Note: the PDK is modified. The flow below ran on IHP SG13G2 with a modified .lib file, in which the cells' delays, pin capacitances and power were randomly rescaled. The results are therefore not those of the original IHP SG13G2. The other PDK files (.lef, .gds, wire RC) are unchanged.

## config.mk

```make
export PLATFORM = ihp-sg13g2
export DESIGN_NAME = vld_flow_ctrl
export DESIGN_NICKNAME = d
export VERILOG_FILES = /design/src/rtl/vld_flow_ctrl.sv
export SDC_FILE = /design/constraint.sdc
export NUM_CORES = 1
export LEC_CHECK = 0
export ABC_AREA = 1
export ABC_CLOCK_PERIOD_IN_PS = 960
export BUFFER_PORTS_ARGS = -buffer_cell sg13g2_buf_2
export CAP_MARGIN = 15
export CORE_MARGIN = 25
export CORE_UTILIZATION = 55
export DETAILED_ROUTE_END_ITERATION = 8
export LIB_FILES = /design/modified/sg13g2_stdcell_typ_1p20V_25C.lib
export PLACE_DENSITY = 0.82
export SYNTH_ARGS = -nofsm -noshare
export SYNTH_HDL_FRONTEND = slang
export SYNTH_SLANG_ARGS = --single-unit
```

## constraint.sdc

```tcl
create_clock -name clk -period 0.96 [get_ports clk]
set_input_delay 0.144 -clock clk [delete_from_list [all_inputs] [get_ports clk]]
set_output_delay 0.144 -clock clk [all_outputs]
set_load 0.05 [all_outputs]
```

## src/rtl/vld_flow_ctrl.sv

```systemverilog
// rtl/vld_flow_ctrl.sv - VLD enable sequencer with backpressure/MB-boundary stalls and statistics
//
// Purpose: drives vld_en (advances getbits and the VLD together) from bitstream
// availability and downstream FIFO backpressure. Holds at macroblock boundaries while
// motion compensation is busy. Keeps per-slice macroblock, slice and stall statistics.
//
// Ports:
//   clk, rst (sync, active-high), clk_en (0 freezes everything)
//   getbits_valid, rld_wr_almost_full, mvec_wr_almost_full, motcomp_busy  - flow inputs
//   macroblock_end, slice_end  - VLD pulses, honoured only in RUN
//   vld_en        - registered enable
//   state         - 0 IDLE, 1 RUN, 2 BP_STALL, 3 MB_WAIT
//   mb_cnt        - macroblocks completed in current slice
//   slice_cnt     - slices completed since reset (wraps)
//   stall_cycles  - cycles spent in BP_STALL or MB_WAIT (saturates)
module vld_flow_ctrl #(
  parameter int RESUME_DLY = 2,
  parameter int CNT_W      = 16
) (
  input  logic             clk,
  input  logic             rst,
  input  logic             clk_en,
  input  logic             getbits_valid,
  input  logic             rld_wr_almost_full,
  input  logic             mvec_wr_almost_full,
  input  logic             motcomp_busy,
  input  logic             macroblock_end,
  input  logic             slice_end,
  output logic             vld_en,
  output logic [1:0]       state,
  output logic [CNT_W-1:0] mb_cnt,
  output logic [CNT_W-1:0] slice_cnt,
  output logic [CNT_W-1:0] stall_cycles
);

  // hold_cnt only needs to count 0..RESUME_DLY-1
  localparam int HOLD_W = (RESUME_DLY > 1) ? $clog2(RESUME_DLY) : 1;
  localparam logic [HOLD_W-1:0] HOLD_LAST = HOLD_W'(RESUME_DLY - 1);

  typedef enum logic [1:0] {
    S_IDLE     = 2'd0,
    S_RUN      = 2'd1,
    S_BP_STALL = 2'd2,
    S_MB_WAIT  = 2'd3
  } state_t;

  state_t             state_q, state_d;
  logic [HOLD_W-1:0]  hold_q, hold_d;
  logic               bp;
  logic               in_run;
  logic               in_stall;

  assign bp       = rld_wr_almost_full | mvec_wr_almost_full;
  assign in_run   = (state_q == S_RUN);
  assign in_stall = (state_q == S_BP_STALL) || (state_q == S_MB_WAIT);
  assign state    = state_q;

  always_comb begin
    state_d = state_q;
    hold_d  = hold_q;
    case (state_q)
      S_IDLE: begin
        if (getbits_valid && !bp) state_d = S_RUN;
      end
      S_RUN: begin
        if (bp) begin
          state_d = S_BP_STALL;
          hold_d  = '0;
        end else if (macroblock_end && motcomp_busy) begin
          state_d = S_MB_WAIT;
        end else if (!getbits_valid) begin
          state_d = S_IDLE;
        end
      end
      S_BP_STALL: begin
        // Any backpressure restarts the resume window.
        if (bp) begin
          hold_d = '0;
        end else if (hold_q == HOLD_LAST) begin
          state_d = getbits_valid ? S_RUN : S_IDLE;
        end else begin
          hold_d = hold_q + HOLD_W'(1);
        end
      end
      S_MB_WAIT: begin
        if (!motcomp_busy) begin
          if (bp) begin
            state_d = S_BP_STALL;
            hold_d  = '0;
          end else begin
            state_d = getbits_valid ? S_RUN : S_IDLE;
          end
        end
      end
      default: state_d = S_IDLE;
    endcase
  end

  always_ff @(posedge clk) begin
    if (rst) begin
      state_q      <= S_IDLE;
      hold_q       <= '0;
      vld_en       <= 1'b0;
      mb_cnt       <= '0;
      slice_cnt    <= '0;
      stall_cycles <= '0;
    end else if (clk_en) begin
      state_q <= state_d;
      hold_q  <= hold_d;
      // Looks ahead at next state so the enable lands one cycle after the input change.
      vld_en  <= (state_d == S_RUN) && getbits_valid && !bp;

      if (in_run && slice_end) begin
        mb_cnt <= '0;
      end else if (in_run && macroblock_end) begin
        mb_cnt <= mb_cnt + CNT_W'(1);
      end

      if (in_run && slice_end) begin
        slice_cnt <= slice_cnt + CNT_W'(1);
      end

      if (in_stall && (stall_cycles != '1)) begin
        stall_cycles <= stall_cycles + CNT_W'(1);
      end
    end
  end

endmodule

```

## ihp-sg13g2_excerpts/config.mk

```make
# Excerpt of ihp-sg13g2/config.mk
# A value set with ?= is a default, which the design's own settings replace.
export DONT_USE_CELLS += \
sg13g2_lgcp_1 \
sg13g2_sighold \
sg13g2_slgcp_1 \
sg13g2_dfrbp_2
export IO_PLACER_V ?= Metal2
export IO_PLACER_H ?= Metal3
export CORE_MARGIN ?= 17.5
export PLACE_DENSITY ?= 0.65
export MIN_ROUTING_LAYER    ?= Metal2
export MAX_ROUTING_LAYER    ?= Metal5
```

## ihp-sg13g2_excerpts/tech.lef

```lef
# Excerpt of ihp-sg13g2/lef/sg13g2_tech.lef
LAYER Metal1
  TYPE ROUTING ;
  DIRECTION HORIZONTAL ;
  PITCH 0.42 ;
  WIDTH 0.16 ;
END Metal1
LAYER Metal2
  TYPE ROUTING ;
  DIRECTION VERTICAL ;
  PITCH 0.48 ;
  WIDTH 0.20 ;
END Metal2
LAYER Metal3
  TYPE ROUTING ;
  DIRECTION HORIZONTAL ;
  PITCH 0.42 ;
  WIDTH 0.20 ;
END Metal3
LAYER Metal4
  TYPE ROUTING ;
  DIRECTION VERTICAL ;
  PITCH 0.48 ;
  WIDTH 0.20 ;
END Metal4
LAYER Metal5
  TYPE ROUTING ;
  DIRECTION HORIZONTAL ;
  PITCH 0.42 ;
  WIDTH 0.20 ;
END Metal5
# Excerpt of ihp-sg13g2/lef/sg13g2_stdcell.lef
SITE CoreSite
  CLASS CORE ;
  SIZE 0.48 BY 3.78 ;
END CoreSite
```

## ihp-sg13g2_excerpts/setRC.tcl

```tcl
# Excerpt of ihp-sg13g2/setRC.tcl
# Resistance in kohm and capacitance in pF, per um of wire. Final timing uses extracted values instead.
set_layer_rc -layer Metal2 -resistance 2.53519E-03 -capacitance 1.69121E-04
set_layer_rc -layer Metal3 -resistance 1.54329E-03 -capacitance 1.82832E-04
set_layer_rc -layer Metal4 -resistance 6.31424E-04 -capacitance 1.66454E-04
set_layer_rc -layer Metal5 -resistance 6.84051E-04 -capacitance 8.57431E-05
set_wire_rc -signal -resistance 2.07259E-03 -capacitance 1.73072E-04
set_wire_rc -clock -resistance 2.48603E-03 -capacitance 1.44812E-04
```

## ihp-sg13g2_excerpts/modified/cells.lib

```liberty
/* modified .lib (not the original values) */
/* An excerpt, not the whole library; the values are the modified ones that the flow read. Cells:
   for some kinds of gate, the type with the most instances after synthesis (run 1). Some cells of
   the worst setup path after layout (run 1) are included. Some of that path's arcs have their delay
   table, with only the index points near the path's slews and loads. The other tables are samples,
   cut to their first index points. Other cells, attributes and tables are omitted. */
/* /design/modified/sg13g2_stdcell_typ_1p20V_25C.lib (modified) */
library (sg13g2_stdcell_typ_1p20V_25C) {
  delay_model : table_lookup;
  capacitive_load_unit (1,pf);
  leakage_power_unit : "1pW";
  time_unit : "1ns";
  voltage_unit : "1V";
  nom_voltage : 1.2;
  power_lut_template (POWER_7x7ds1) {
    variable_1 : input_transition_time;
    variable_2 : total_output_net_capacitance;
  }
  lu_table_template (TIMING_DELAY_7x7ds1) {
    variable_1 : input_net_transition;
    variable_2 : total_output_net_capacitance;
  }
  power_lut_template (passive_POWER_7x1ds1) {
    variable_1 : input_transition_time;
  }
  cell (sg13g2_a21oi_1) {
    area : 9.072;
    cell_leakage_power : 131.649;
    pin (Y) {
      direction : "output";
      function : "!((A1*A2)+B1)";
      timing () {
        related_pin : "A1";
        timing_sense : negative_unate;
        timing_type : combinational;
        cell_rise (TIMING_DELAY_7x7ds1) {
          index_1 ("0.0186, 0.0966");
          index_2 ("0.001, 0.0234, 0.039");
          values ( \
            "0.0262697, 0.100074, 0.150492", \
            "0.0406828, 0.118251, 0.168907" \
          );
        }
      }
    }
    pin (A1) {
      direction : "input";
      capacitance : 0.002381;
    }
    pin (A2) {
      direction : "input";
      capacitance : 0.0024091;
    }
    pin (B1) {
      direction : "input";
      capacitance : 0.00227385;
    }
  }
  cell (sg13g2_and2_1) {
    area : 9.072;
    cell_leakage_power : 119.721;
    pin (X) {
      direction : "output";
      function : "(A*B)";
      timing () {
        related_pin : "A";
        timing_sense : positive_unate;
        timing_type : combinational;
        cell_rise (TIMING_DELAY_7x7ds1) {
          index_1 ("0.0186, 0.0966, 0.174");
          index_2 ("0.001, 0.0234, 0.039");
          values ( \
            "0.0483972, 0.0986099, 0.130513", \
            "0.0718957, 0.122819, 0.154667", \
            "0.087316, 0.138842, 0.170855" \
          );
        }
      }
    }
    pin (A) {
      direction : "input";
      capacitance : 0.00183064;
    }
    pin (B) {
      direction : "input";
      capacitance : 0.00182601;
    }
  }
  cell (sg13g2_buf_1) {
    area : 7.2576;
    cell_leakage_power : 130.174;
    pin (X) {
      direction : "output";
      function : "A";
      timing () {
        related_pin : "A";
        timing_sense : positive_unate;
        timing_type : combinational;
        cell_fall (TIMING_DELAY_7x7ds1) {
          index_1 ("0.0186, 0.0966");
          index_2 ("0.0234, 0.039, 0.0648");
          values ( \
            "0.0766026, 0.10137, 0.142119", \
            "0.100917, 0.12573, 0.166513" \
          );
        }
      }
    }
    pin (A) {
      direction : "input";
      capacitance : 0.00178808;
    }
  }
  cell (sg13g2_dfrbpq_1) {
    area : 48.9888;
    cell_leakage_power : 684.091;
    pin (Q) {
      direction : "output";
      function : "IQ";
      timing () {
        related_pin : "CLK";
        timing_sense : non_unate;
        timing_type : rising_edge;
        cell_rise (TIMING_DELAY_7x7ds1) {
          index_1 ("0.0186, 0.0966");
          index_2 ("0.001, 0.0234");
          values ( \
            "0.104729, 0.148443", \
            "0.129902, 0.174" \
          );
        }
      }
    }
    pin (CLK) {
      direction : "input";
      capacitance : 0.00232653;
      internal_power () {
        rise_power (passive_POWER_7x1ds1) {
          index_1 ("0.0186, 0.0966");
          values ( \
            "0.012041, 0.0116199" \
          );
        }
      }
    }
    pin (D) {
      direction : "input";
      capacitance : 0.00119248;
    }
    pin (RESET_B) {
      direction : "input";
      capacitance : 0.00427279;
    }
    ff (IQ,IQN) {
      clear : "RESET_B'";
      clocked_on : "CLK";
      next_state : "D";
    }
  }
  cell (sg13g2_inv_1) {
    area : 5.4432;
    cell_leakage_power : 59.853;
    pin (Y) {
      direction : "output";
      function : "!(A)";
      timing () {
        related_pin : "A";
        timing_sense : negative_unate;
        timing_type : combinational;
        cell_rise (TIMING_DELAY_7x7ds1) {
          index_1 ("0.0186, 0.0966, 0.174");
          index_2 ("0.001, 0.0234, 0.039");
          values ( \
            "0.0113106, 0.0466933, 0.0704754", \
            "0.0219084, 0.0700585, 0.0947881", \
            "0.0272026, 0.0885665, 0.11618" \
          );
        }
      }
      internal_power () {
        related_pin : "A";
        rise_power (POWER_7x7ds1) {
          index_1 ("0.0186, 0.0966, 0.174");
          index_2 ("0.001, 0.0234");
          values ( \
            "0.00150319, 0.001933", \
            "0.00150274, 0.00169374", \
            "0.00168439, 0.0016386" \
          );
        }
      }
    }
    pin (A) {
      direction : "input";
      capacitance : 0.00255203;
    }
  }
  cell (sg13g2_nand3_1) {
    area : 9.072;
    cell_leakage_power : 79.3382;
    pin (Y) {
      direction : "output";
      function : "!(A*B*C)";
      timing () {
        related_pin : "A";
        timing_sense : negative_unate;
        timing_type : combinational;
        cell_fall (TIMING_DELAY_7x7ds1) {
          index_1 ("0.0966, 0.174");
          index_2 ("0.001, 0.0234, 0.039");
          values ( \
            "0.0381813, 0.119395, 0.170871", \
            "0.0470983, 0.138781, 0.191276" \
          );
        }
      }
      internal_power () {
        related_pin : "C";
        rise_power (POWER_7x7ds1) {
          index_1 ("0.0186, 0.0966");
          index_2 ("0.001, 0.0234, 0.039");
          values ( \
            "0.00218867, 0.00219976, 0.00216289", \
            "0.00199109, 0.00210047, 0.00209507" \
          );
        }
      }
    }
    pin (A) {
      direction : "input";
      capacitance : 0.00215983;
    }
    pin (B) {
      direction : "input";
      capacitance : 0.00225712;
    }
    pin (C) {
      direction : "input";
      capacitance : 0.00223438;
    }
  }
  cell (sg13g2_nor2_1) {
    area : 7.2576;
    cell_leakage_power : 64.6803;
    pin (Y) {
      direction : "output";
      function : "!(A+B)";
      timing () {
        related_pin : "A";
        timing_sense : negative_unate;
        timing_type : combinational;
        cell_fall (TIMING_DELAY_7x7ds1) {
          index_1 ("0.0186, 0.0966");
          index_2 ("0.001, 0.0234");
          values ( \
            "0.0223808, 0.068227", \
            "0.0457787, 0.10969" \
          );
        }
      }
    }
    pin (A) {
      direction : "input";
      capacitance : 0.00218929;
    }
    pin (B) {
      direction : "input";
      capacitance : 0.00210172;
    }
  }
  cell (sg13g2_o21ai_1) {
    area : 9.072;
    cell_leakage_power : 115.242;
    pin (Y) {
      direction : "output";
      function : "!((A1+A2)*B1)";
      timing () {
        related_pin : "A2";
        timing_sense : negative_unate;
        timing_type : combinational;
        cell_rise (TIMING_DELAY_7x7ds1) {
          index_1 ("0.0186, 0.0966");
          index_2 ("0.001, 0.0234, 0.039");
          values ( \
            "0.0292419, 0.108182, 0.161868", \
            "0.0439487, 0.125996, 0.179858" \
          );
        }
      }
    }
    pin (A1) {
      direction : "input";
      capacitance : 0.00262981;
    }
    pin (A2) {
      direction : "input";
      capacitance : 0.00260567;
    }
    pin (B1) {
      direction : "input";
      capacitance : 0.00250351;
    }
  }
  cell (sg13g2_or2_1) {
    area : 9.072;
    cell_leakage_power : 137.874;
    pin (X) {
      direction : "output";
      function : "(A+B)";
      timing () {
        related_pin : "A";
        timing_sense : positive_unate;
        timing_type : combinational;
        cell_rise (TIMING_DELAY_7x7ds1) {
          index_1 ("0.0186, 0.0966, 0.174");
          index_2 ("0.001, 0.0234");
          values ( \
            "0.0332564, 0.0721812", \
            "0.0551829, 0.0944165", \
            "0.0693232, 0.10907" \
          );
        }
      }
    }
    pin (A) {
      direction : "input";
      capacitance : 0.00192563;
    }
    pin (B) {
      direction : "input";
      capacitance : 0.00179175;
    }
  }
  cell (sg13g2_tiehi) {
    area : 7.2576;
    cell_leakage_power : 64.4534;
    pin (L_HI) {
      direction : "output";
      function : "1";
    }
  }
}
```

(results with the modified .lib)
# Word level (Yosys, flattened, before mapping)
# Cells that the tools add are included.
# word_totals
reg_bits,52
latchBits,0
mem_bits_rw,0
mem_bits_ro,0
output_inout_bits,51
word_cells,50
n_memories,0
# op_classes
n_addsub,4
multipliers,0
n_div,0
order_cmp,0
n_eq_ne,6
shift,0
muxes,17
bitwise_logic,1
reduce_logical,16
# op_table
operator,n
$add A16 B1 Y16 const B,3
$mux W16,2
$mux W2,8
$ne A16 B16 Y1 const B,1
$pmux W2 S4,1
$logic_and A1 B1 Y1,7
$reduce_and A2 Y1,3
$mux W1,5
$eq A2 B1 Y1 const B,2
$eq A2 B2 Y1 const B,2
$pmux W1 S3,1
$reduce_and A3 Y1,1
$reduce_bool A3 Y1,1
$logic_not A2 Y1,1
$ne A2 B2 Y1 const B,1
$reduce_bool A2 Y1,1
$add A1 B1 Y1 const B,1
$logic_not A1 Y1,1
$logic_or A1 B1 Y1,1
$or A1 B1 Y1,1

# Depth between registers and ports, before layout
# Gate-level depths: netlist (run 1).
# depth
depth_word,8
ltp_mapped,22
mapped_depth_nobuf,22

# Least setup slack after synthesis (run 1)
# OpenSTA, ideal clock, no wires.
# synth_path
path_kind,flip-flop to flip-flop
start,"reg state_q[0], in the netlist state[0]"
end,reg slice_cnt[15]
setup_ns,0.075
arrival_time_ns,0.753
slack_ns,0.132
path_stages_with_launch,18
cell_sequence,dfrbpq_1 -> nand2b_1 -> inv_2 -> nand2_2 -> inv_2 -> nand2_2 -> inv_4 -> nand3_1 -> nand2b_2 -> inv_2 -> nand4_1 -> inv_2 -> nand4_1 -> inv_1 -> nand2_2 -> nand2b_2 -> nand3_1 -> inv_1
# synth_via
elab_chain_len,3
# synth_lines
item,line,source
from (decl),47,"state_t state_q, state_d;"
from (signal assigned),108,state_q <= state_d;
$eq A2 B1 Y1,54,assign in_run = (state_q == S_RUN);
$logic_and A1 B1 Y1,119,if (in_run && slice_end) begin
$reduce_and A2 Y1 (no line),n/a,
to (signal assigned),120,slice_cnt <= slice_cnt + CNT_W'(1);
to (decl),32,"output logic [CNT_W-1:0] slice_cnt,"
# No other way between the ends.
# A chain may end at the register's enable or synchronous reset.

# Final worst setup path (run 1)
# layout_path
start,reg stall_cycles[0]
end,reg stall_cycles[8]
# layout_via
elab_chain_len,3
word_cells_on_any_way,4
# layout_lines
item,line,source
from (decl),33,output logic [CNT_W-1:0] stall_cycles
from (signal assigned),124,stall_cycles <= stall_cycles + CNT_W'(1);
"parallel branches: the longest is 3 deep, another holds $add A16 B1 Y16",n/a,
# Parallel ways; which one is timed is not known.

# Cells and area after synthesis (run 1), for the excerpt's cell types
# synth_cell_usage
lib_cell,n,area_um2
inv_1,71,386.5
dfrbpq_1,52,2547.4
nand3_1,42,381.0
a21oi_1,23,208.7
o21ai_1,18,163.3
nor2_1,11,79.8
buf_1,4,29.0
and2_1,1,9.1
or2_1,1,9.1
tiehi,1,7.3
other types (14),101,945.3
total,325,4766.4

# Slew, load and delay along the final worst setup path (run 1)
# With extracted wires. A load is pins plus wire; the timer also models wire resistance, so a delay can differ from the table's value at that load.
# layout_path_start
path_kind,flip-flop to flip-flop
launch_clk_at_ns,0.1453
# layout_path_arcs
lib_cell,arc,edge_in_out,wire_delay_in_ns,input_transition_ns,load_pF,arc_delay_ns,t_out_ns
dfrbpq_1,CLK -> Q,rise -> rise,0.0000,0.0308,0.0170,0.1397,0.2850
nand2_1,A -> Y,rise -> fall,0.0002,0.0514,0.0066,0.0358,0.3210
inv_1,A -> Y,fall -> rise,0.0000,0.0290,0.0106,0.0286,0.3496
nand2_2,A -> Y,rise -> fall,0.0001,0.0281,0.0094,0.0270,0.3767
nor4_2,C -> Y,fall -> rise,0.0001,0.0221,0.0158,0.1615,0.5383
nand3_1,A -> Y,rise -> fall,0.0002,0.1665,0.0061,0.0670,0.6054
o21ai_1,A2 -> Y,fall -> rise,0.0000,0.0520,0.0097,0.0666,0.6721
nand2_2,A -> Y,rise -> fall,0.0001,0.0645,0.0309,0.0620,0.7342
buf_1,A -> X,fall -> fall,0.0008,0.0588,0.0248,0.0912,0.8261
a21oi_1,A1 -> Y,fall -> rise,0.0004,0.0592,0.0040,0.0438,0.8703
nor2_1,A -> Y,rise -> fall,0.0000,0.0344,0.0035,0.0326,0.9030
# layout_path_end
arrival_time_ns,0.9030
t_required_ns,1.0314
slack_ns,0.1284

(results with the modified .lib)
==> results of run 1 <==
cell type report:
class | instances | area, sq um | share of cell area
inverters | 76 | 426 | 0.0733
clock inverters | 4 | 21.8 | 0.00374
tie cells | 52 | 377 | 0.0649
flip-flops and latches | 52 | 2550 | 0.438
clock buffers | 9 | 131 | 0.0225
multi-input cells | 190 | 1720 | 0.295
repair buffers | 67 | 593 | 0.102
registers in the layout, summed over array words and instances, names as in the netlist:
| name | cells |
|---|---|
| vld_en | 1 |
| stall_cycles | 16 |
| slice_cnt | 16 |
| state | 2 |
| mb_cnt | 16 |
| hold_q | 1 |
per-stage QoR:
stage	utilization	setup WS (ns)	area (sq um)	std cells	power, mW
finish	0.692	0.128	5820	450	4.07
floorplan	-	0.132	5140	376	3.30
CTS	0.692	0.134	5820	450	4.10
global placement	0.674	0.143	5660	437	3.33
detailed placement	0.674	0.139	5660	437	3.33
global route	0.692	0.0103	5820	450	4.19
cell families after synthesis:
family | after synthesis
other | 1
buffers and inverters | 82
DFF | 52
AOI/OAI and AO/OA | 45
and+or+nand+nor | 145
where the power goes:
| part | switching, mW | total (mW) | internal, mW |
|---|---|---|---|
| registers | 0.00348 | 3.21 | 3.20 |
| logic | 0.0698 | 0.0972 | 0.0274 |
| clock network | 0.395 | 0.761 | 0.365 |
per-layer routing:
layer | part of all wire | wire length (um)
Metal3 | 0.40 | 3340
Metal2 | 0.58 | 4850
Metal5 | 0 | 0
Metal4 | 0.026 | 220
critical path, cell delays in order (launching register included):
cell and delay, ns:
dfrbpq_1 0.14, nand2_1 0.04, inv_1 0.03, nand2_2 0.03
nor4_2 0.16, nand3_1 0.07, o21ai_1 0.07, nand2_2 0.06
buf_1 0.09, a21oi_1 0.04, nor2_1 0.03
cell usage in the layout (no fill, tap or decap):
master and instances:
buf_4 9, a22oi_1 1, nor4_2 1, nand2_1 39
nor3_1 1, a221oi_1 3, tiehi 52, and2_1 1
buf_1 8, inv_1 75, nand3b_1 3, nand2b_2 2
a21oi_1 23, buf_2 59, or2_1 1, nand2_2 5
dfrbpq_1 52, inv_2 4, nor2_1 11, inv_4 1
nand3_1 42, nand4_1 13, nand2b_1 26, o21ai_1 18
worst max path at each step:
stage,endpoint,from
floorplan,slice_cnt[15]$_SDFFE_PP0P_,state[0]$_SDFFE_PP0P_
global placement,slice_cnt[15]$_SDFFE_PP0P_,state[0]$_SDFFE_PP0P_
detailed placement,mb_cnt[14]$_SDFFE_PP0P_,clk_en
CTS,slice_cnt[15]$_SDFFE_PP0P_,state[0]$_SDFFE_PP0P_
global route,mb_cnt[14]$_SDFFE_PP0P_,state[0]$_SDFFE_PP0P_
finish,stall_cycles[8]$_SDFFE_PP0P_,stall_cycles[0]$_SDFFE_PP0P_
==> impl_metrics.toml, run 1 <==
[detailed_routing]
num_vias = 2244
drc_errors = 0
ant_nets = 0
vias_per_cell = 4.99
wl_um = 8400
wire_per_inst_um = 18.7
drtPass1Iterations = 4
drt_iter0_markers = 146

[floorplanning]
die_height_um = 143
start_util = 0.567
taps = 0
num_io_pins = 60
die_w_um = 143
core_sq_um = 8400
die_area_sq_um = 20500
rows = 24

[final_layout]
syn_to_final_growth_pct = 22.0
fillers = 444
antenna_cells = 0
drive_above_1_share = 0.180
nets = 457

[timing]
period_share = 0.866
maxSlewHeadroom = 0.934
worst_pin_slew_ns = 0.166
fin_crit_ns = 0.832
finClkSkew_ns = 0.00321
final_max_slew_viol_count = 0
finalSetupTns_ns = 0
drv_fanout = 0
rsz0062_at_grt = "false"
hold-worst-slack_ns = 0.130
max_freq_mhz = 1200
setup_viol = 0
hold_violations = 0

[global_route]
gr-usage-all-layers = 0.0594
grt_pass1_vias = 2180
antenna_found_initial = 0
metal3_usage = 0.0830
grt-ovfl-total = 0
grt_pass1_wl_um = 13400
grt_max_degree = 9
busiest_layer = "Metal2"
grt_util_metal4 = 0
grt_use_metal2 = 0.165

[placed_design]
io_buffer_count = 59
hpwl_um = 6770
gp_congestion = 0.473

[logic_synthesis]
synth_compound_area_frac = 0.0894
ys_seq_area_frac = 0.534
ys_warn_count = 1
synthTopCellsByCount = "inv_1 (71), dfrbpq_1 (52), nand3_1 (42)"
synth_seq_cells = 52
synth_mux_area_frac = 0
syn_area_sq_um = 4770
syn_inst = 325
yosys.area_share.xor_xnor = 0
syn_avg_cell_area_sq_um = 14.7
synth_comb_area_leader = "simple AND/OR/NAND/NOR gates"
synthTopCellsByArea = "dfrbpq_1 (53%), inv_1 (8.1%), nand3_1 (8.0%), nand2_1 (5.9%), nand2b_1 (4.9%)"
yosysMostFrequentCell = "inv_1"
yosysTopAreaCell = "dfrbpq_1"
synth_ff_type = "dfrbpq_1"
synth-simple-area-share = 0.271
ys_types = 24
synth_top_area_frac = 0.534

[clock_tree]
postCtsHoldBufs = 0
clock-sinks = 52
post-cts-setup-buffers = 0
cts.repair.resized = 0
cts_tree = "built"
htreeDepth = 3
clockBufferDepth = 2
clkTransAtPathRegs_ns = 0.03
cts_buffers = 9
cts_root_buf = "buf_4"
clk_latency_ns = 0.15

[critical_path]
required_ns = 1.03
critical_path_class = "reg2reg"
cp_data_arrival_time_ns = 0.90
r2r-start = "stall_cycles[0]$_SDFFE_PP0P_"
cp_max_fo = 8
startpoint_type = "flop"
r2r_end = "stall_cycles[8]$_SDFFE_PP0P_"
endpoint_kind = "flop"
rrSetupSlack_ns = 0.13
reg2regPathDepth = 10

[power_and_ir_drop]
peakVddDrop_v = 0.00675
p_leak_nw = 203
power_density_nw_per_um2 = 699

[hold_path]
hold_path.startpoint = "rst"
hold_path_depth = 4
hold_class = "in2reg"
min_to = "stall_cycles[14]$_SDFFE_PP0P_"

[run]
maxCapViolations = 0

[run_status]
status = "finished clean"
Power figures use the tool's default switching activity.
==> run 2, diff against run 1 <==
Settings changed: ABC_AREA 1 to 0, CORE_UTILIZATION 55 to 56.
(results with the modified .lib)
==> impl_metrics.toml, run 2 <==
[clock_tree]
clk_latency_ns = 0.15
htreeDepth = 3
clockBufferDepth = 2
cts_root_buf = "buf_4"
clkTransAtPathRegs_ns = 0.03
cts_buffers = 9
cts_tree = "built"
post-cts-setup-buffers = 0
postCtsHoldBufs = 0
cts.repair.resized = 0
clock-sinks = 52

[run_status]
status = "finished clean"

[detailed_routing]
wire_per_inst_um = 21.7
ant_nets = 0
drt_iter0_markers = 192
num_vias = 2566
vias_per_cell = 5.65
wl_um = 9870
drc_errors = 0
drtPass1Iterations = 4

[logic_synthesis]
yosysTopAreaCell = "dfrbpq_1"
ys_warn_count = 1
syn_avg_cell_area_sq_um = 15.9
synth_seq_cells = 52
synthTopCellsByCount = "dfrbpq_1 (52), nor2_1 (44), inv_1 (25)"
ys_seq_area_frac = 0.492
yosysMostFrequentCell = "dfrbpq_1"
synth_top_area_frac = 0.492
synth_ff_type = "dfrbpq_1"
syn_area_sq_um = 5180
synthTopCellsByArea = "dfrbpq_1 (49%), nor2_1 (6.2%), mux2_1 (5.6%), a21oi_1 (3.9%), o21ai_1 (3.9%)"
ys_types = 28
syn_inst = 325

[critical_path]
cp_data_arrival_time_ns = 0.93
endpoint_kind = "flop"
startpoint_type = "flop"
required_ns = 1.03
startpoint = "slice_cnt[4]$_SDFFE_PP0P_"
cp_max_fo = 8
r2r-start = "slice_cnt[4]$_SDFFE_PP0P_"
critical_path_class = "reg2reg"

[final_layout]
most-common-layout-cells = "buf_2 (59), dfrbpq_1 (52), tiehi (52)"
finalInstanceArea_sq_um = 6280
antenna_cells = 0
post-route-util = 0.695
nets = 461
top_regs = "mb_cnt: 16 flops, slice_cnt: 16 flops, stall_cycles: 16 flops"
fillers = 464
drive_above_1_share = 0.154
syn_to_final_growth_pct = 21.1
fin_cells = 454
final_common_cell = "buf_2"

[floorplanning]
die_area_sq_um = 21400
die_w_um = 146
taps = 0
num_io_pins = 60
die_height_um = 146
rows = 25
start_util = 0.574
core_sq_um = 9030

[timing]
max_freq_mhz = 1160
hold-worst-slack_ns = 0.130
maxSlewHeadroom = 0.895
setup_viol = 0
finClkSkew_ns = 0.00489
finalSetupTns_ns = 0
worst_pin_slew_ns = 0.263
fin_crit_ns = 0.861
hold_violations = 0
rsz0062_at_grt = "false"
drv_fanout = 0
setup_ws_ns = 0.0992
final_max_slew_viol_count = 0
period_share = 0.897

[power_and_ir_drop]
total_power_mw = 4.14
power_density_nw_per_um2 = 660
peakVddDrop_v = 0.00545
p_leak_nw = 217

[global_route]
gr-usage-all-layers = 0.0643
grt_max_degree = 9
grt-ovfl-total = 0
grt_pass1_wl_um = 15600
antenna_found_initial = 0
grt_pass1_vias = 2470

[hold_path]
hold_class = "in2reg"
hold_path.startpoint = "clk_en"

[placed_design]
hpwl_um = 7920
gp_congestion = 0.507
postPlaceCellArea_sq_um = 6120
pre_cts_ws_ns = 0.132
dp_cells = 441
io_buffer_count = 59

[run]
maxCapViolations = 0
## run 2: cell count changes after synthesis, moves of 10 or more
cell,change
nor2_1,+33
nor4_1,+12
nand2b_1,-24
inv_1,-46
nand2_1,-26
nor2b_1,+10
xnor2_1,+11
nor3_1,+15
nand3_1,-29
mux2_1,+16
## run 2: worst max-delay path, cell delays in order (launching register included)
cell and delay [ns]:
dfrbpq_1 0.17, and4_1 0.14, nand4_1 0.13, nor4_1 0.20, mux2_1 0.15
## run 2: path summary, 6_finish.rpt
kind / cells past startpoint / to / slack, ns
worst min-delay path: 3 / stall_cycles[0]$_SDFFE_PP0P_ / 0.13
worst max-delay path: 4 / slice_cnt[14]$_SDFFE_PP0P_ / 0.1
worst max register to register: 4 / slice_cnt[14]$_SDFFE_PP0P_ / 0.1
worst min register to register: 2 / vld_en$_SDFFE_PP0P_ / 0.17
## run 2: final cells by class
| type | instances | area (sq um) | area share |
|---|---|---|---|
| sequential | 52 | 2550 | 0.406 |
| multi-input combinational | 231 | 2370 | 0.377 |
| timing repair buffer | 81 | 695 | 0.111 |
| tie | 52 | 377 | 0.0601 |
| inverter | 25 | 136 | 0.0217 |
| clock buffer | 9 | 131 | 0.0208 |
| clock inverter | 4 | 21.8 | 0.00347 |
## run 2: per-layer routing
metal   track usage  routed length [um]  vias to the layer above
Metal1            -                   -                     1379
Metal2        0.182                5560                     1111
Metal3       0.0864                3870                       76
Metal4            0                 447                        0
Metal5            0                   0                        -
## run 2: power breakdown
group | internal [mW] | switching (mW)
sequential | 3.21 | 0.00470
clock | 0.366 | 0.422
combinational | 0.0457 | 0.0945
## run 2: logic make-up (layout without fill, tap and decap cells)
kind of cell,Yosys count,count (layout),share of synthesized area
and+or+nand+nor,155,155,0.282
DFF,52,52,0.492
xor gates and xnor gates,11,11,0.0308
AOI/OAI and AO/OA,49,49,0.0886
muxes,16,16,0.0560
buffers and inverters,41,119,0.0501
other,1,52,0.00140
==> run 3, diff against run 2 <==
Settings changed: ABC_CLOCK_PERIOD_IN_PS 960 to 1110, CORE_UTILIZATION 56 to 60, PLACE_DENSITY 0.82 to 0.87.
Clock period 0.96 ns to 1.11 ns, I/O delays scaled along.
(results with the modified .lib)
==> impl_metrics.toml, run 3 (synthesis results as in run 2) <==
[run_status]
status = "finished clean"

[hold_path]
hold_class = "in2reg"

[clock_tree]
postCtsHoldBufs = 0
clk_latency_ns = 0.15
htreeDepth = 3
cts_root_buf = "buf_4"
post-cts-setup-buffers = 0
cts_buffers = 9
clkTransAtPathRegs_ns = 0.03
clock-sinks = 52
clockBufferDepth = 2
cts_tree = "built"
cts.repair.resized = 0

[final_layout]
drive_above_1_share = 0.160
final_common_cell = "buf_2"
multi_input_area_sq_um = 2370
most-common-layout-cells = "buf_2 (61), dfrbpq_1 (52), tiehi (52)"
nets = 458
syn_to_final_growth_pct = 20.8
antenna_cells = 0
regArea_sq_um = 2550
top_regs = "mb_cnt: 16 flops, slice_cnt: 16 flops, stall_cycles: 16 flops"
fillers = 387
finalInstanceArea_sq_um = 6260

[floorplanning]
die_area_sq_um = 20400
die_w_um = 143
rows = 24
start_util = 0.620
taps = 0
num_io_pins = 60
core_sq_um = 8360
die_height_um = 143

[timing]
period_share = 0.793
hold_violations = 0
finClkSkew_ns = 0.00420
finalSetupTns_ns = 0
fin_crit_ns = 0.881
maxSlewHeadroom = 0.920
rsz0062_at_grt = "false"
final_max_slew_viol_count = 0
drv_fanout = 0
worst_pin_slew_ns = 0.200
setup_viol = 0
hold-worst-slack_ns = 0.155
max_freq_mhz = 1140

[detailed_routing]
wire_per_inst_um = 22.1
drtPass1Iterations = 4
drc_errors = 0
ant_nets = 0
wl_um = 9970
num_vias = 2550
drt_iter0_markers = 211
vias_per_cell = 5.65

[critical_path]
required_ns = 1.18
timing.critical_path.slowest_cell_delay_ns = 0.20
path_cells = "and4_1 > nand4_1 > nor4_1 > mux2_1"
cp_slowest_cell = "nor4_1"
startpoint_type = "flop"
endpoint_kind = "flop"
cp_max_fo = 7
critical_path_class = "reg2reg"
cp_data_arrival_time_ns = 0.95

[run]
maxCapViolations = 0

[placed_design]
io_buffer_count = 59
gp_congestion = 0.523
hpwl_um = 8060
postPlaceCellArea_sq_um = 6110

[power_and_ir_drop]
peakVddDrop_v = 0.00658
power_density_nw_per_um2 = 572
p_leak_nw = 176
total_power_mw = 3.58

[global_route]
grt_max_degree = 9
grt_pass1_vias = 2523
antenna_found_initial = 0
grt_use_metal2 = 0.195
metal3_usage = 0.0929
grt-ovfl-total = 0
busiest_layer = "Metal2"
grt_pass1_wl_um = 15800
grt_util_metal4 = 0.000464
gr-usage-all-layers = 0.0691
-- run 3: worst paths after layout --
check	cells after the start	endpoint	from	slack [ns]
max	4	mb_cnt[14]$_SDFFE_PP0P_	mb_cnt[5]$_SDFFE_PP0P_	0.23
min	3	stall_cycles[0]$_SDFFE_PP0P_	clk_en	0.15
min reg2reg	2	vld_en$_SDFFE_PP0P_	vld_en$_SDFFE_PP0P_	0.18
max reg2reg	4	mb_cnt[14]$_SDFFE_PP0P_	mb_cnt[5]$_SDFFE_PP0P_	0.23
-- run 3: cell type report --
| class | instances | share of cell area |
|---|---|---|
| clock buffers | 9 | 0.0209 |
| clock inverters | 4 | 0.00348 |
| inverters | 25 | 0.0217 |
| multi-input cells | 231 | 0.378 |
| flip-flops and latches | 52 | 0.407 |
| tie cells | 52 | 0.0603 |
| repair buffers | 78 | 0.108 |
-- run 3: power by group --
group | switching [mW] | internal, mW
logic | 0.0823 | 0.0398
registers | 0.00427 | 2.77
clock network | 0.360 | 0.317
-- run 3: through the flow --
| stage | setup WS [ns] | utilization | std cells |
|---|---|---|---|
| 2_1_floorplan | 0.248 | - | 376 |
| 3_3_place_gp | 0.270 | 0.730 | 438 |
| 3_5_place_dp | 0.240 | 0.730 | 438 |
| 4_1_cts | 0.233 | 0.748 | 451 |
| 5_1_grt | 0.188 | 0.748 | 451 |
| 6_report | 0.229 | 0.748 | 451 |
-- run 3: metal layers --
metal	share of wire	routed length [um]	vias to the layer above
Metal3	0.39	3840	70
Metal5	0	0	-
Metal2	0.58	5740	1112
Metal4	0.039	384	0
Metal1	-	-	1368
-- run 3: critical path: cells and delay by family, from the launching register on --
| family | cells | cell delay [ns] |
|---|---|---|
| AND/OR/NAND/NOR | 3 | 0.49 |
| multiplexers | 1 | 0.16 |
| flip-flops | 1 | 0.16 |
